--- src/rtl/csr_pkg.sv ---
// -----------------------------------------------------------------------------
// csr_pkg
// Shared machine-mode CSR constants: the CSR address map, the mstatus
// writable-field mask and fixed MPP value, trap cause codes, and small helper
// functions used by the CSR register file and the WBU write logic.
// No ports (package).
// -----------------------------------------------------------------------------
package csr_pkg;

    // CSR address map
    localparam logic [11:0] CSR_MSTATUS   = 12'h300;
    localparam logic [11:0] CSR_MTVEC     = 12'h305;
    localparam logic [11:0] CSR_MEPC      = 12'h341;
    localparam logic [11:0] CSR_MCAUSE    = 12'h342;
    localparam logic [11:0] CSR_MCYCLE    = 12'hB00;
    localparam logic [11:0] CSR_MCYCLEH   = 12'hB80;
    localparam logic [11:0] CSR_MVENDORID = 12'hF11;
    localparam logic [11:0] CSR_MARCHID   = 12'hF12;

    // mstatus: only MIE (bit 3) and MPIE (bit 7) are writable; MPP is hardwired
    localparam logic [31:0] MSTATUS_WMASK = 32'h0000_0088;
    localparam logic [1:0]  MSTATUS_MPP   = 2'b11;

    // Trap cause codes
    localparam logic [31:0] ILLEGAL_INSN  = 32'h0000_0002;
    localparam logic [31:0] BREAKPOINT    = 32'h0000_0003;
    localparam logic [31:0] ECALL_M       = 32'h0000_000b;

    // Architecturally visible mstatus: writable bits plus the fixed MPP field
    function automatic logic [31:0] mstatus_view(input logic [31:0] raw);
        return (raw & MSTATUS_WMASK) | {19'd0, MSTATUS_MPP, 11'd0};
    endfunction

    // Merge a write into mstatus, touching only the writable bits
    function automatic logic [31:0] mstatus_merge(input logic [31:0] old_val,
                                                  input logic [31:0] wdata);
        return (old_val & ~MSTATUS_WMASK) | (wdata & MSTATUS_WMASK);
    endfunction

    // Resolve both write ports against one CSR address: {write_enable, data}.
    // Port 2 has priority when both target the same address.
    function automatic logic [32:0] csr_write_sel(input logic        en1,
                                                  input logic [11:0] a1,
                                                  input logic [31:0] d1,
                                                  input logic        en2,
                                                  input logic [11:0] a2,
                                                  input logic [31:0] d2,
                                                  input logic [11:0] target);
        if (en2 && (a2 == target)) begin
            return {1'b1, d2};
        end else if (en1 && (a1 == target)) begin
            return {1'b1, d1};
        end else begin
            return {1'b0, 32'd0};
        end
    endfunction

endpackage

--- src/rtl/csr_counter64.sv ---
// -----------------------------------------------------------------------------
// csr_counter64
// Free-running 64-bit counter (mcycle) with independent loads of the low and
// high words. Built only when CSR_MCYCLE_EN is defined in the including build.
//   clk      : core clock
//   rst_n    : synchronous active-low reset (count returns to 0)
//   load_lo  : replace the low word with lo_data (high word holds, no carry)
//   load_hi  : replace the high word with hi_data (low word keeps counting)
//   lo_data  : low-word load value
//   hi_data  : high-word load value
//   count    : current 64-bit count, registered
// -----------------------------------------------------------------------------
module csr_counter64 (
    input  logic        clk,
    input  logic        rst_n,
    input  logic        load_lo,
    input  logic        load_hi,
    input  logic [31:0] lo_data,
    input  logic [31:0] hi_data,
    output logic [63:0] count
);

    logic [31:0] lo_r;
    logic [31:0] hi_r;
    logic [32:0] lo_inc_s;
    logic [31:0] lo_nxt_s;
    logic [31:0] hi_nxt_s;

    // Low word plus one, with carry-out in bit 32
    assign lo_inc_s = {1'b0, lo_r} + 33'd1;

    // Next-state selection: a loaded half never increments, and a loaded low
    // word suppresses the carry into the high word for that cycle
    always_comb begin
        lo_nxt_s = lo_inc_s[31:0];
        hi_nxt_s = hi_r;
        if (load_lo) begin
            lo_nxt_s = lo_data;
        end else begin
            lo_nxt_s = lo_inc_s[31:0];
        end
        if (load_hi) begin
            hi_nxt_s = hi_data;
        end else if (load_lo) begin
            hi_nxt_s = hi_r;
        end else begin
            hi_nxt_s = hi_r + {31'd0, lo_inc_s[32]};
        end
    end

    // Counter state register
    always_ff @(posedge clk) begin
        if (!rst_n) begin
            lo_r <= 32'd0;
            hi_r <= 32'd0;
        end else begin
            lo_r <= lo_nxt_s;
            hi_r <= hi_nxt_s;
        end
    end

    assign count = {hi_r, lo_r};

endmodule

--- src/rtl/csr_regfile.sv ---
// -----------------------------------------------------------------------------
// csr_regfile
// Machine-mode CSR storage: mstatus, mtvec, mepc, mcause and (optionally) the
// 64-bit mcycle counter. Two independent write ports commit on the clock edge
// (port 2 wins on an address collision); one combinational read port; mtvec
// and mepc are exported for trap entry / mret redirection.
// Build option: CSR_MCYCLE_EN -- when defined, mcycle/mcycleh are implemented
// by csr_counter64; otherwise 0xB00/0xB80 read 0 and writes to them drop.
// Ports:
//   i_clk, i_rst_n                : clock, synchronous active-low reset
//   i_wena1/i_waddr1/i_wdata1     : write port 1
//   i_wena2/i_waddr2/i_wdata2     : write port 2 (priority on collision)
//   i_raddr -> o_rdata/o_rillegal : combinational read, illegal flag
//   o_mtvec, o_mepc               : registered trap vector / exception PC
// -----------------------------------------------------------------------------
module csr_regfile
    import csr_pkg::*;
#(
    parameter logic [31:0] MSTATUS_RST = 32'h0000_1800,
    parameter logic [31:0] MTVEC_RST   = 32'h0000_0000
) (
    input  logic        i_clk,
    input  logic        i_rst_n,
    input  logic        i_wena1,
    input  logic [11:0] i_waddr1,
    input  logic [31:0] i_wdata1,
    input  logic        i_wena2,
    input  logic [11:0] i_waddr2,
    input  logic [31:0] i_wdata2,
    input  logic [11:0] i_raddr,
    output logic [31:0] o_rdata,
    output logic        o_rillegal,
    output logic [31:0] o_mtvec,
    output logic [31:0] o_mepc
);

    logic [31:0] mstatus_r;
    logic [31:0] mtvec_r;
    logic [31:0] mepc_r;
    logic [31:0] mcause_r;

    logic        mstatus_we_s;
    logic [31:0] mstatus_wd_s;
    logic        mtvec_we_s;
    logic [31:0] mtvec_wd_s;
    logic        mepc_we_s;
    logic [31:0] mepc_wd_s;
    logic        mcause_we_s;
    logic [31:0] mcause_wd_s;

    logic [31:0] rdata_s;
    logic        rillegal_s;

    // Per-register write decode; unmapped and read-only addresses match nothing
    assign {mstatus_we_s, mstatus_wd_s} = csr_write_sel(i_wena1, i_waddr1, i_wdata1,
                                                        i_wena2, i_waddr2, i_wdata2, CSR_MSTATUS);
    assign {mtvec_we_s, mtvec_wd_s}     = csr_write_sel(i_wena1, i_waddr1, i_wdata1,
                                                        i_wena2, i_waddr2, i_wdata2, CSR_MTVEC);
    assign {mepc_we_s, mepc_wd_s}       = csr_write_sel(i_wena1, i_waddr1, i_wdata1,
                                                        i_wena2, i_waddr2, i_wdata2, CSR_MEPC);
    assign {mcause_we_s, mcause_wd_s}   = csr_write_sel(i_wena1, i_waddr1, i_wdata1,
                                                        i_wena2, i_waddr2, i_wdata2, CSR_MCAUSE);

    // Architectural CSR registers; reset wins over any same-cycle write
    always_ff @(posedge i_clk) begin
        if (!i_rst_n) begin
            mstatus_r <= MSTATUS_RST;
            mtvec_r   <= MTVEC_RST;
            mepc_r    <= 32'd0;
            mcause_r  <= 32'd0;
        end else begin
            if (mstatus_we_s) begin
                mstatus_r <= mstatus_merge(mstatus_r, mstatus_wd_s);
            end
            if (mtvec_we_s) begin
                // direct mode only: vector base is word aligned
                mtvec_r <= {mtvec_wd_s[31:2], 2'b00};
            end
            if (mepc_we_s) begin
                mepc_r <= {mepc_wd_s[31:2], 2'b00};
            end
            if (mcause_we_s) begin
                mcause_r <= mcause_wd_s;
            end
        end
    end

`ifdef CSR_MCYCLE_EN
    logic        cyc_lo_we_s;
    logic [31:0] cyc_lo_wd_s;
    logic        cyc_hi_we_s;
    logic [31:0] cyc_hi_wd_s;
    logic [63:0] mcycle_s;

    assign {cyc_lo_we_s, cyc_lo_wd_s} = csr_write_sel(i_wena1, i_waddr1, i_wdata1,
                                                      i_wena2, i_waddr2, i_wdata2, CSR_MCYCLE);
    assign {cyc_hi_we_s, cyc_hi_wd_s} = csr_write_sel(i_wena1, i_waddr1, i_wdata1,
                                                      i_wena2, i_waddr2, i_wdata2, CSR_MCYCLEH);

    csr_counter64 u_mcycle (
        .clk     (i_clk),
        .rst_n   (i_rst_n),
        .load_lo (cyc_lo_we_s),
        .load_hi (cyc_hi_we_s),
        .lo_data (cyc_lo_wd_s),
        .hi_data (cyc_hi_wd_s),
        .count   (mcycle_s)
    );
`endif

    // Combinational read mux; the counter addresses stay legal even when the
    // counter is not built, they simply read as zero
    always_comb begin
        rdata_s    = 32'd0;
        rillegal_s = 1'b0;
        case (i_raddr)
            CSR_MSTATUS: rdata_s = mstatus_view(mstatus_r);
            CSR_MTVEC:   rdata_s = mtvec_r;
            CSR_MEPC:    rdata_s = mepc_r;
            CSR_MCAUSE:  rdata_s = mcause_r;
`ifdef CSR_MCYCLE_EN
            CSR_MCYCLE:  rdata_s = mcycle_s[31:0];
            CSR_MCYCLEH: rdata_s = mcycle_s[63:32];
`else
            CSR_MCYCLE:  rdata_s = 32'd0;
            CSR_MCYCLEH: rdata_s = 32'd0;
`endif
            CSR_MVENDORID, CSR_MARCHID: rdata_s = 32'd0;
            default: begin
                rdata_s    = 32'd0;
                rillegal_s = 1'b1;
            end
        endcase
    end

    assign o_rdata    = rdata_s;
    assign o_rillegal = rillegal_s;
    assign o_mtvec    = mtvec_r;
    assign o_mepc     = mepc_r;

endmodule

--- config.mk ---
export PLATFORM = asap7
export DESIGN_NAME = csr_regfile
export DESIGN_NICKNAME = d
export VERILOG_FILES = /design/src/rtl/csr_pkg.sv /design/src/rtl/csr_counter64.sv /design/src/rtl/csr_regfile.sv
export SDC_FILE = /design/constraint.sdc
export NUM_CORES = 1
export LEC_CHECK = 0
export ABC_AREA = 1
export BUFFER_PORTS_ARGS = -buffer_cell BUFx4_ASAP7_75t_R
export CAP_MARGIN = 20
export CORE_MARGIN = 1.2
export CORE_UTILIZATION = 25
export CORNER = WC
export DETAILED_ROUTE_END_ITERATION = 10
export GPL_TIMING_DRIVEN = 0
export PLACE_DENSITY_LB_ADDON = 0.05
export SYNTH_ARGS = -nofsm -noshare
export SYNTH_HDL_FRONTEND = slang
export SYNTH_HIERARCHICAL = 1
export SYNTH_MINIMUM_KEEP_SIZE = 0
export SYNTH_SLANG_ARGS = --single-unit
export TNS_END_PERCENT = 20
--- constraint.sdc ---
# times in ps, capacitances in fF
create_clock -name i_clk -period 590 [get_ports i_clk]
set_input_delay 29.5 -clock i_clk [delete_from_list [all_inputs] [get_ports i_clk]]
set_output_delay 29.5 -clock i_clk [all_outputs]
set_load 1 [all_outputs]
==> results of run 1 <==
==> cell families (layout without fill, tap and decap cells) <==
logic type / count (synthesis) / after routing / share of synthesized area
other: 1 / 4 / 0.000406
AOI/OAI and AO/OA: 195 / 195 / 0.212
buffers and inverters: 214 / 527 / 0.110
and+or+nand+nor: 408 / 408 / 0.424
DFF: 94 / 94 / 0.254
==> placed cells by master, fill, tap and decap left out <==
cell	synthesis	final
NOR2x1_ASAP7_75t_R	55	55
DFFHQNx1_ASAP7_75t_R	94	94
AND2x2_ASAP7_75t_R	8	8
BUFx3_ASAP7_75t_R	20	20
NAND2x1_ASAP7_75t_R	171	171
NAND3x2_ASAP7_75t_R	1	1
NAND3x1_ASAP7_75t_R	65	65
BUFx4_ASAP7_75t_R	0	204
BUFx6f_ASAP7_75t_R	1	1
BUFx10_ASAP7_75t_R	0	2
NOR3x1_ASAP7_75t_R	65	65
AND3x1_ASAP7_75t_R	35	35
OR2x2_ASAP7_75t_R	2	2
INVx1_ASAP7_75t_R	149	149
NOR2x2_ASAP7_75t_R	2	2
AOI22x1_ASAP7_75t_R	4	4
NAND2x2_ASAP7_75t_R	2	2
AOI21x1_ASAP7_75t_R	189	189
OA21x2_ASAP7_75t_R	2	2
BUFx2_ASAP7_75t_R	37	139
AND4x1_ASAP7_75t_R	2	2
TIELOx1_ASAP7_75t_R	1	4
INVx3_ASAP7_75t_R	0	5
INVx2_ASAP7_75t_R	2	2
BUFx4f_ASAP7_75t_R	5	5
==> flip-flops by register name, summed over array words and instances (netlist names) <==
| signal | count |
|---|---|
| mcause_r | 32 |
| mstatus_r | 2 |
| o_mepc | 30 |
| o_mtvec | 30 |
==> synthesized netlist by cell type (4+ instances only) <==
cell type             number  area (sq um)
NAND2x1_ASAP7_75t_R      171          15.0
BUFx4f_ASAP7_75t_R         5         0.583
AOI22x1_ASAP7_75t_R        4         0.583
AND2x2_ASAP7_75t_R         8         0.700
INVx1_ASAP7_75t_R        149          6.52
BUFx3_ASAP7_75t_R         20          1.75
NOR2x1_ASAP7_75t_R        55          4.81
DFFHQNx1_ASAP7_75t_R      94          27.4
AOI21x1_ASAP7_75t_R      189          22.0
BUFx2_ASAP7_75t_R         37          2.70
AND3x1_ASAP7_75t_R        35          3.06
NAND3x1_ASAP7_75t_R       65          10.4
NOR3x1_ASAP7_75t_R        65          10.4
==> power breakdown <==
group	internal, uW	switching [uW]	total (uW)
clock network	35.6	56.0	91.6
logic	22.2	24.7	48.5
registers	147	0.00956	147
==> routing by layer <==
metal | track usage | vias to the layer above | part of all wire
M1 | - | 3510 | -
M2 | 0.204 | 4793 | 0.43
M3 | 0.182 | 371 | 0.48
M4 | 0.0310 | 107 | 0.063
M5 | 0.0164 | 0 | 0.026
M6 | 0 | 0 | 0
M7 | 0 | - | 0
==> worst max-delay path, cell delays in order <==
cell	delay, ps
BUFx4_ASAP7_75t_R	34
AND2x2_ASAP7_75t_R	33
AND3x1_ASAP7_75t_R	27
BUFx6f_ASAP7_75t_R	33
NAND3x1_ASAP7_75t_R	64
INVx2_ASAP7_75t_R	74
BUFx4f_ASAP7_75t_R	63
NAND2x1_ASAP7_75t_R	29
NAND3x1_ASAP7_75t_R	19
BUFx4_ASAP7_75t_R	43
==> worst max-delay path by stage <==
stage	from	end	slack, ps	cells after the start
CTS	i_raddr[8]	o_rdata[10]	95	10
global placement	i_raddr[8]	o_rdata[10]	95	10
global route	i_raddr[8]	o_rdata[10]	78	10
finish	i_raddr[8]	o_rdata[14]	104	10
detailed placement	i_raddr[8]	o_rdata[10]	95	10
floorplan	i_raddr[8]	o_rdata[10]	250	8
==> stage by stage <==
step	hold WS, ps	total power, uW	setup WS (ps)
after CTS	1.69	291	94.9
after floorplan	42.0	171	250
final	6.06	288	104
after global placement	82.4	195	95.1
after global routing	1.14	297	77.7
after detailed placement	83.1	195	94.9
==> area by class of cell <==
cell class                      count  area (sq um)
Buffer                             63          5.18
Clock buffer                       11          1.33
Clock inverter                      5         0.365
Fill cell                        2222           283
Inverter                          151          6.63
Multi-Input combinational cell    603          68.5
Sequential cell                    94          27.4
Tap cell                          152          4.43
Tie cell                            4         0.175
Timing Repair Buffer              297          27.3
==> flow_metrics.env, run 1 <==
export IMPL_result_of_the_run="finished clean"
export IMPL_fmaxAchievable_mhz=2060
export IMPL_firstDrtPassIters=4
export IMPL_static_leakage_uw=1.92
export IMPL_final_report_setup_violation_count=0
export IMPL_maximum_clock_skew_at_final_layout_ps=0
export IMPL_ys_seq_area_frac=0.254
export IMPL_hold_path_endpoint="o_mtvec[8]"
export IMPL_grt_pass1_vias=8217
export IMPL_cts_buffers_inserted=9
export IMPL_cts_hold_buf=102
export IMPL_reg2reg_from="o_mtvec[4]"
export IMPL_reg2reg_slack_ps=386
export IMPL_design_portCount=201
export IMPL_htree_levels=3
export IMPL_critical_path_endpoint_type="output port"
export IMPL_overflow=0
export IMPL_dp_cells=1262
export IMPL_std_cell_rows=76
export IMPL_grt_setup_unrepaired="no"
export IMPL_total_number_of_vias=8781
export IMPL_totalNegativeSetupSlack_ps=0
export IMPL_final_period_utilization=0.824
export IMPL_stdcell_count=1380
export IMPL_cts_sinks=94
export IMPL_route_detailed_wl_per_inst_um=2.88
export IMPL_critPathKind="input pin to output port"
export IMPL_root_buffer="BUFx4_ASAP7_75t_R"
export IMPL_fraction_of_layout_instances_using_a_drive_strength_above_1=0.322
export IMPL_synth_top_flop_cell="DFFHQNx1_ASAP7_75t_R"
export IMPL_final_core_utilization=0.333
export IMPL_wl_m2_um=1700
export IMPL_cts_path_max_buffers=2
export IMPL_synth_async_sr_flop_share=0
export IMPL_arrival_ps=457
export IMPL_syn2layout_area_growth_pct=31.2
export IMPL_vdd_drop_max_uv=1330
export IMPL_clk_pin_slew_worst_paths_ps=49
export IMPL_fin_area_sq_um=141
export IMPL_hold_violations=0
export IMPL_placed_cell_area_sq_um=132
export IMPL_power_density_nw_per_um2=2030
export IMPL_synth_lib_cells_used_distinct=22
export IMPL_worst_setup_path_start_kind="input pin"
export IMPL_m4_length_um=249
export IMPL_avgSynthCellArea_sq_um=0.118
export IMPL_detailed_place_hpwl_um=2930
export IMPL_globalplace_congestion=0.549
export IMPL_grt_first_pass_wirelength_um=5540
export IMPL_yosysWarningCount=32
export IMPL_cts_tree="done"
export IMPL_grtUsageTotal=0.0893
export IMPL_finalWirelength_um=3970
export IMPL_crit_reg2reg_capture="o_mtvec[4]"
export IMPL_max_slew_worst_pin_slew_ps=140
export IMPL_drv_max_cap_violation_count=0
export IMPL_die_y_um=23.2
export IMPL_numPortBuffers=195
export IMPL_worst_hold_path_type="input pin to flip-flop"
export IMPL_detailroute_wirelength_m3_um=1920
export IMPL_horizontal_die_dimension_um=23.2
export IMPL_drcViolationCount=0
export IMPL_dieArea_sq_um=536
export IMPL_num_nets_final=1327
export IMPL_synth_seq_cells=94
export IMPL_min_delay_path_depth=5
export IMPL_grt_max_degree=16
export IMPL_initial_utilization=0.254
export IMPL_slew_headroom=0.563
export IMPL_report_final_slew_viol_count=0
export IMPL_insertedDiodeCount=0
export IMPL_timing_reg2reg_worst_path_depth=4
export IMPL_critPathRequiredTime_ps=561
export IMPL_cts_setup_buffers=0
export IMPL_synth_area_sq_um=108
export IMPL_cts_resized_gates=0
export IMPL_crit_fanout=10
export IMPL_timing_final_crit_period_ps=486
export IMPL_detailedRoute_firstIterationViolations=86
export IMPL_worst_skew_pair_late_latency_ps=104
export IMPL_synthCells=912
export IMPL_postRouteAntennaNets=0
export IMPL_worstHoldStart="i_wdata2[8]"
export IMPL_core_area_sq_um=424
export IMPL_vias_per_cell=6.36
Power figures use the tool's default switching activity.
==> run 2: changes to the inputs <==
- ABC_AREA: 1 -> 0
- clock period: 590 -> 460 ps (I/O delays scaled with it)
==> flow_metrics.env, run 2 <==
export IMPL_result_of_the_run="finished clean"
export IMPL_vias_per_cell=8.41
export IMPL_slew_headroom=0.616
export IMPL_min_delay_path_depth=4
export IMPL_synth_seq_cells=94
export IMPL_final_cell_mix="BUFx4_ASAP7_75t_R, OA21x2_ASAP7_75t_R, BUFx2_ASAP7_75t_R"
export IMPL_grt_pass1_vias=9352
export IMPL_finalWirelength_um=4850
export IMPL_maximum_clock_skew_at_final_layout_ps=0
export IMPL_cts_tree="done"
export IMPL_fin_area_sq_um=140
export IMPL_fmaxAchievable_mhz=2310
export IMPL_timing_reg2reg_worst_path_depth=4
export IMPL_arrival_ps=411
export IMPL_grtUsageTotal=0.102
export IMPL_std_cell_rows=77
export IMPL_synth_area_sq_um=111
export IMPL_netlist_top_cells_area="DFFHQNx1_ASAP7_75t_R, OA31x2_ASAP7_75t_R, OA21x2_ASAP7_75t_R, AO32x1_ASAP7_75t_R, BUFx2_ASAP7_75t_R"
export IMPL_synth_async_sr_flop_share=0
export IMPL_wl_m2_um=2010
export IMPL_avgSynthCellArea_sq_um=0.129
export IMPL_insertedDiodeCount=0
export IMPL_synth_lib_cells_used_distinct=30
export IMPL_critPathKind="input pin to output port"
export IMPL_dr_max_layer_used="M5"
export IMPL_power_density_nw_per_um2=2750
export IMPL_cts_setup_buffers=0
export IMPL_static_leakage_uw=2.07
export IMPL_clk_pin_slew_worst_paths_ps=46
export IMPL_die_y_um=23.5
export IMPL_cts_buffers_inserted=9
export IMPL_placed_cell_area_sq_um=136
export IMPL_route_detailed_wl_per_inst_um=3.84
export IMPL_critPathRequiredTime_ps=437
export IMPL_total_number_of_vias=10600
export IMPL_core_area_sq_um=437
export IMPL_hold_slack_ps=13.4
export IMPL_totalNegativeSetupSlack_ps=0
export IMPL_detailedRoute_firstIterationViolations=273
export IMPL_final_period_utilization=0.943
export IMPL_crit_fanout=10
export IMPL_ys_seq_area_frac=0.247
export IMPL_postRouteAntennaNets=0
export IMPL_detailed_place_hpwl_um=3720
export IMPL_cts_sinks=94
export IMPL_synthCells=863
export IMPL_worst_skew_pair_late_latency_ps=104
export IMPL_fraction_of_layout_instances_using_a_drive_strength_above_1=0.614
export IMPL_numPortBuffers=194
export IMPL_detailroute_wirelength_m3_um=2300
export IMPL_globalplace_congestion=0.584
export IMPL_num_nets_final=1211
export IMPL_hold_violations=0
export IMPL_regMostFlops="mcause_r"
export IMPL_initial_utilization=0.255
export IMPL_drcViolationCount=0
export IMPL_netlist_top_cell_by_area="DFFHQNx1_ASAP7_75t_R"
export IMPL_grt_first_pass_wirelength_um=6550
export IMPL_max_slew_worst_pin_slew_ps=123
export IMPL_largest_register_ff_count=32
export IMPL_worst_setup_path_start_kind="input pin"
export IMPL_grt_setup_unrepaired="no"
export IMPL_report_final_slew_viol_count=0
export IMPL_cts_path_max_buffers=2
export IMPL_stdcell_count=1263
export IMPL_overflow=0
export IMPL_grt_max_degree=14
export IMPL_m4_length_um=338
export IMPL_vdd_drop_max_uv=1410
export IMPL_final_report_setup_violation_count=0
export IMPL_drv_max_cap_violation_count=0
export IMPL_horizontal_die_dimension_um=23.5
export IMPL_dp_cells=1214
export IMPL_synth_top_area_share=0.247
export IMPL_synth_top_flop_cell="DFFHQNx1_ASAP7_75t_R"
export IMPL_htree_levels=3
export IMPL_timing_final_crit_period_ps=434
export IMPL_root_buffer="BUFx4_ASAP7_75t_R"
export IMPL_firstDrtPassIters=4
export IMPL_worst_hold_path_type="input pin to flip-flop"
export IMPL_yosys_cell_count_top_type="OA21x2_ASAP7_75t_R"
export IMPL_design_portCount=201
export IMPL_yosysWarningCount=32
export IMPL_post_synth_most_frequent_cells="OA21x2_ASAP7_75t_R, INVx1_ASAP7_75t_R, AO32x1_ASAP7_75t_R, DFFHQNx1_ASAP7_75t_R, OA31x2_ASAP7_75t_R"
export IMPL_syn2layout_area_growth_pct=25.9
export IMPL_leading_cell_type_in_the_layout_fill_and_taps_excluded="BUFx4_ASAP7_75t_R"
export IMPL_dieArea_sq_um=552
export IMPL_critical_path_endpoint_type="output port"
-- run 2: cell types whose count changed in the layout (fill, tap and decap cells not counted), moves of 48 or more --
cell	before	now
AO32x1_ASAP7_75t_R	0	94
OA21x2_ASAP7_75t_R	2	186
OA31x2_ASAP7_75t_R	0	92
NAND3x1_ASAP7_75t_R	65	0
NOR3x1_ASAP7_75t_R	65	2
NOR2x1_ASAP7_75t_R	55	7
AOI21x1_ASAP7_75t_R	189	0
NAND2x1_ASAP7_75t_R	171	4
-- run 2: layout make-up --
type                            count  area (sq um)
Buffer                            116          9.30
Clock buffer                       13          1.60
Fill cell                        2134           297
Inverter                          114          4.99
Multi-Input combinational cell    538          69.6
Sequential cell                    94          27.4
Tap cell                          154          4.49
Tie cell                            4         0.175
Timing Repair Buffer              230          22.4
-- run 2: critical path, cell delays in order --
cell	delay [ps]
BUFx4_ASAP7_75t_R	37
NOR2x1_ASAP7_75t_R	39
AND5x2_ASAP7_75t_R	94
AND2x4_ASAP7_75t_R	59
BUFx3_ASAP7_75t_R	58
AO222x2_ASAP7_75t_R	54
BUFx4_ASAP7_75t_R	38
-- run 2: what timing repair did --
item / 4_1_cts / 5_1_grt
hold buffers: 35 / 1
hold endpoints to repair: 92 / 1
resized for setup: 0 / 3
setup endpoints to repair: 0 / 16
-- run 2: stage by stage --
stage | setup slack (ps) | power [uW] | utilization
2_1_floorplan | 162 | 235 | -
3_3_place_gp | 2.79 | 270 | 0.310
3_5_place_dp | 6.95 | 270 | 0.310
4_1_cts | 5.17 | 388 | 0.320
5_1_grt | 17.7 | 397 | 0.321
6_report | 26.2 | 386 | 0.321
-- run 2: power breakdown --
group | internal, uW | leakage (uW) | switching, uW
combinational | 38.5 | 1.81 | 36.7
clock | 50.6 | 0.0285 | 68.8
sequential | 189 | 0.235 | 0.0144
total | 278 | 2.07 | 106
-- run 2: final timing paths --
check / start / end / slack, ps
worst max register to register: mstatus_r[3] / mstatus_r[3] / 240
worst min-delay path: i_wdata2[20] / o_mtvec[20] / 13
worst min register to register: mcause_r[26] / mcause_r[26] / 125
worst max-delay path: i_raddr[7] / o_rdata[31] / 26
-- run 2: cell families after synthesis --
family | count (synthesis) | share of synthesized area
other | 1 | 0.000393
AO/OA/AOI/OAI | 411 | 0.507
flip-flops | 94 | 0.247
XOR/XNOR | 1 | 0.00144
AND/OR/NAND/NOR | 126 | 0.116
buffers and inverters | 230 | 0.128
-- run 2: metal layers --
layer  vias up  GRT usage
M7           -          0
M6           0          0
M5           0     0.0290
M4         156     0.0278
M3         708      0.203
M2        5916      0.237
M1        3839          -
==> run 3: changes to the inputs <==
- MAX_ROUTING_LAYER: default -> M5
==> flow_metrics.env, run 3 (synthesis results as in run 2) <==
export IMPL_total_number_of_vias=10700
export IMPL_cts_sinks=94
export IMPL_result_of_the_run="finished clean"
export IMPL_finalWirelength_um=4870
export IMPL_route_detailed_wl_per_inst_um=3.86
export IMPL_detailed_place_hpwl_um=3720
export IMPL_std_cell_rows=77
export IMPL_grtUsageTotal=0.133
export IMPL_worst_path_buf_inv=3
export IMPL_fraction_of_layout_instances_using_a_drive_strength_above_1=0.614
export IMPL_critical_path_endpoint_type="output port"
export IMPL_vias_per_cell=8.47
export IMPL_insertedDiodeCount=0
export IMPL_timing_final_crit_period_ps=438
export IMPL_clk_pin_slew_worst_paths_ps=45
export IMPL_root_buffer="BUFx4_ASAP7_75t_R"
export IMPL_final_report_setup_violation_count=0
export IMPL_fill_cell_instance_count_of_the_final_layout=2134
export IMPL_final_period_utilization=0.952
export IMPL_regMostFlops="mcause_r"
export IMPL_maximum_clock_skew_at_final_layout_ps=0
export IMPL_fin_area_sq_um=140
export IMPL_worst_setup_path_start_kind="input pin"
export IMPL_initial_utilization=0.255
export IMPL_wl_m2_um=2070
export IMPL_cts_setup_buffers=0
export IMPL_syn2layout_area_growth_pct=25.9
export IMPL_stdcell_count=1263
export IMPL_overflow=0
export IMPL_drcViolationCount=0
export IMPL_static_leakage_uw=2.07
export IMPL_largest_register_ff_count=32
export IMPL_final_cell_mix="BUFx4_ASAP7_75t_R, OA21x2_ASAP7_75t_R, BUFx2_ASAP7_75t_R"
export IMPL_totalNegativeSetupSlack_ps=0
export IMPL_placed_cell_area_sq_um=136
export IMPL_cpLargestDelayFamily="simple AND/OR/NAND/NOR gates"
export IMPL_critPathRequiredTime_ps=437
export IMPL_hold_violations=0
export IMPL_ordered_cell_list_for_the_critical_path="BUFx4 > NOR2x1 > AND5x2 > AND2x4 > BUFx3 > AO222x2 > BUFx4"
export IMPL_cts_buffers_inserted=9
export IMPL_leading_cell_type_in_the_layout_fill_and_taps_excluded="BUFx4_ASAP7_75t_R"
export IMPL_grt_max_degree=14
export IMPL_die_y_um=23.5
export IMPL_globalplace_congestion=0.643
export IMPL_detailedRoute_firstIterationViolations=281
export IMPL_drv_max_cap_violation_count=0
export IMPL_core_area_sq_um=437
export IMPL_cts_path_max_buffers=2
export IMPL_cts_tree="done"
export IMPL_firstDrtPassIters=4
export IMPL_vdd_drop_max_uv=1400
export IMPL_detailroute_wirelength_m3_um=2290
export IMPL_arrival_ps=415
export IMPL_max_slew_worst_pin_slew_ps=122
export IMPL_grt_pass1_vias=9321
export IMPL_postRouteAntennaNets=0
export IMPL_critPathSlowestCell="AND5x2_ASAP7_75t_R"
export IMPL_num_nets_final=1211
export IMPL_grt_setup_unrepaired="no"
export IMPL_numPortBuffers=194
export IMPL_worst_skew_pair_late_latency_ps=105
export IMPL_dieArea_sq_um=552
export IMPL_design_portCount=201
export IMPL_htree_levels=3
export IMPL_crit_fanout=10
export IMPL_grt_first_pass_wirelength_um=6560
export IMPL_fmaxAchievable_mhz=2280
export IMPL_most_repeated_library_cell_on_the_critical_path="BUFx4_ASAP7_75t_R"
export IMPL_report_final_slew_viol_count=0
export IMPL_m4_length_um=293
export IMPL_dp_cells=1214
export IMPL_max_stage_delay_ps=94
export IMPL_worst_hold_path_type="input pin to flip-flop"
export IMPL_power_density_nw_per_um2=2750
export IMPL_horizontal_die_dimension_um=23.5
export IMPL_slew_headroom=0.620
export IMPL_critPathKind="input pin to output port"
-- run 3: cell counts in the layout (fill, tap and decap cells not counted) --
No cell type changed its count.
-- run 3: power by group --
part	switching [uW]	internal, uW	leakage, uW
Clock	68.4	50.6	0.0285
Sequential	0.0144	189	0.235
Combinational	36.7	38.5	1.81
Total	105	278	2.07
-- run 3: final timing paths --
| kind | from | to | slack [ps] | depth (start not counted) |
|---|---|---|---|---|
| hold / removal | i_wdata2[20] | o_mtvec[20] | 13 | 4 |
| setup / recovery | i_raddr[7] | o_rdata[31] | 22 | 7 |
| hold reg to reg | mcause_r[16] | mcause_r[16] | 125 | 3 |
| setup reg to reg | mstatus_r[3] | mstatus_r[3] | 237 | 4 |
-- run 3: worst reg2reg max path: cells and delay by family, from the launching register on --
family                 cells  stage delay (ps)
buffers and inverters      2               53
AO/OA/AOI/OAI              2               79
flip-flops                 1               80
-- run 3: through the flow --
step | worst slack [ps] | util | hold WS, ps | total power (uW)
final | 22.3 | 0.321 | 12.5 | 385
after global placement | 2.72 | 0.310 | 106 | 270
after detailed placement | 6.87 | 0.310 | 106 | 270
after floorplan | 162 | - | 64.0 | 235
after CTS | 5.10 | 0.320 | 5.55 | 388
after global routing | 17.7 | 0.321 | 1.45 | 397
-- run 3: cell type report --
| type | instances | area (sq um) | area share |
|---|---|---|---|
| buffer | 116 | 9.30 | 0.0665 |
| clock buffer | 13 | 1.60 | 0.0115 |
| inverter | 114 | 4.99 | 0.0356 |
| multi-input combinational | 538 | 69.6 | 0.497 |
| sequential | 94 | 27.4 | 0.196 |
| tap | 154 | 4.49 | 0.0321 |
| tie | 4 | 0.175 | 0.00125 |
| timing repair buffer | 230 | 22.4 | 0.160 |
-- run 3: repair_timing --
action | in CTS | in global routing
endpoints found under the setup margin | 0 | 16
resized for setup | 0 | 3
hold endpoints to repair | 92 | 1
hold buffers | 35 | 1
-- run 3: per-layer routing --
metal	track usage	vias to the layer above	share of wire
M1	-	3839	-
M2	0.240	6000	0.43
M3	0.202	687	0.47
M4	0.0253	167	0.060
M5	0.0301	0	0.044
M6	-	0	0
M7	-	-	0
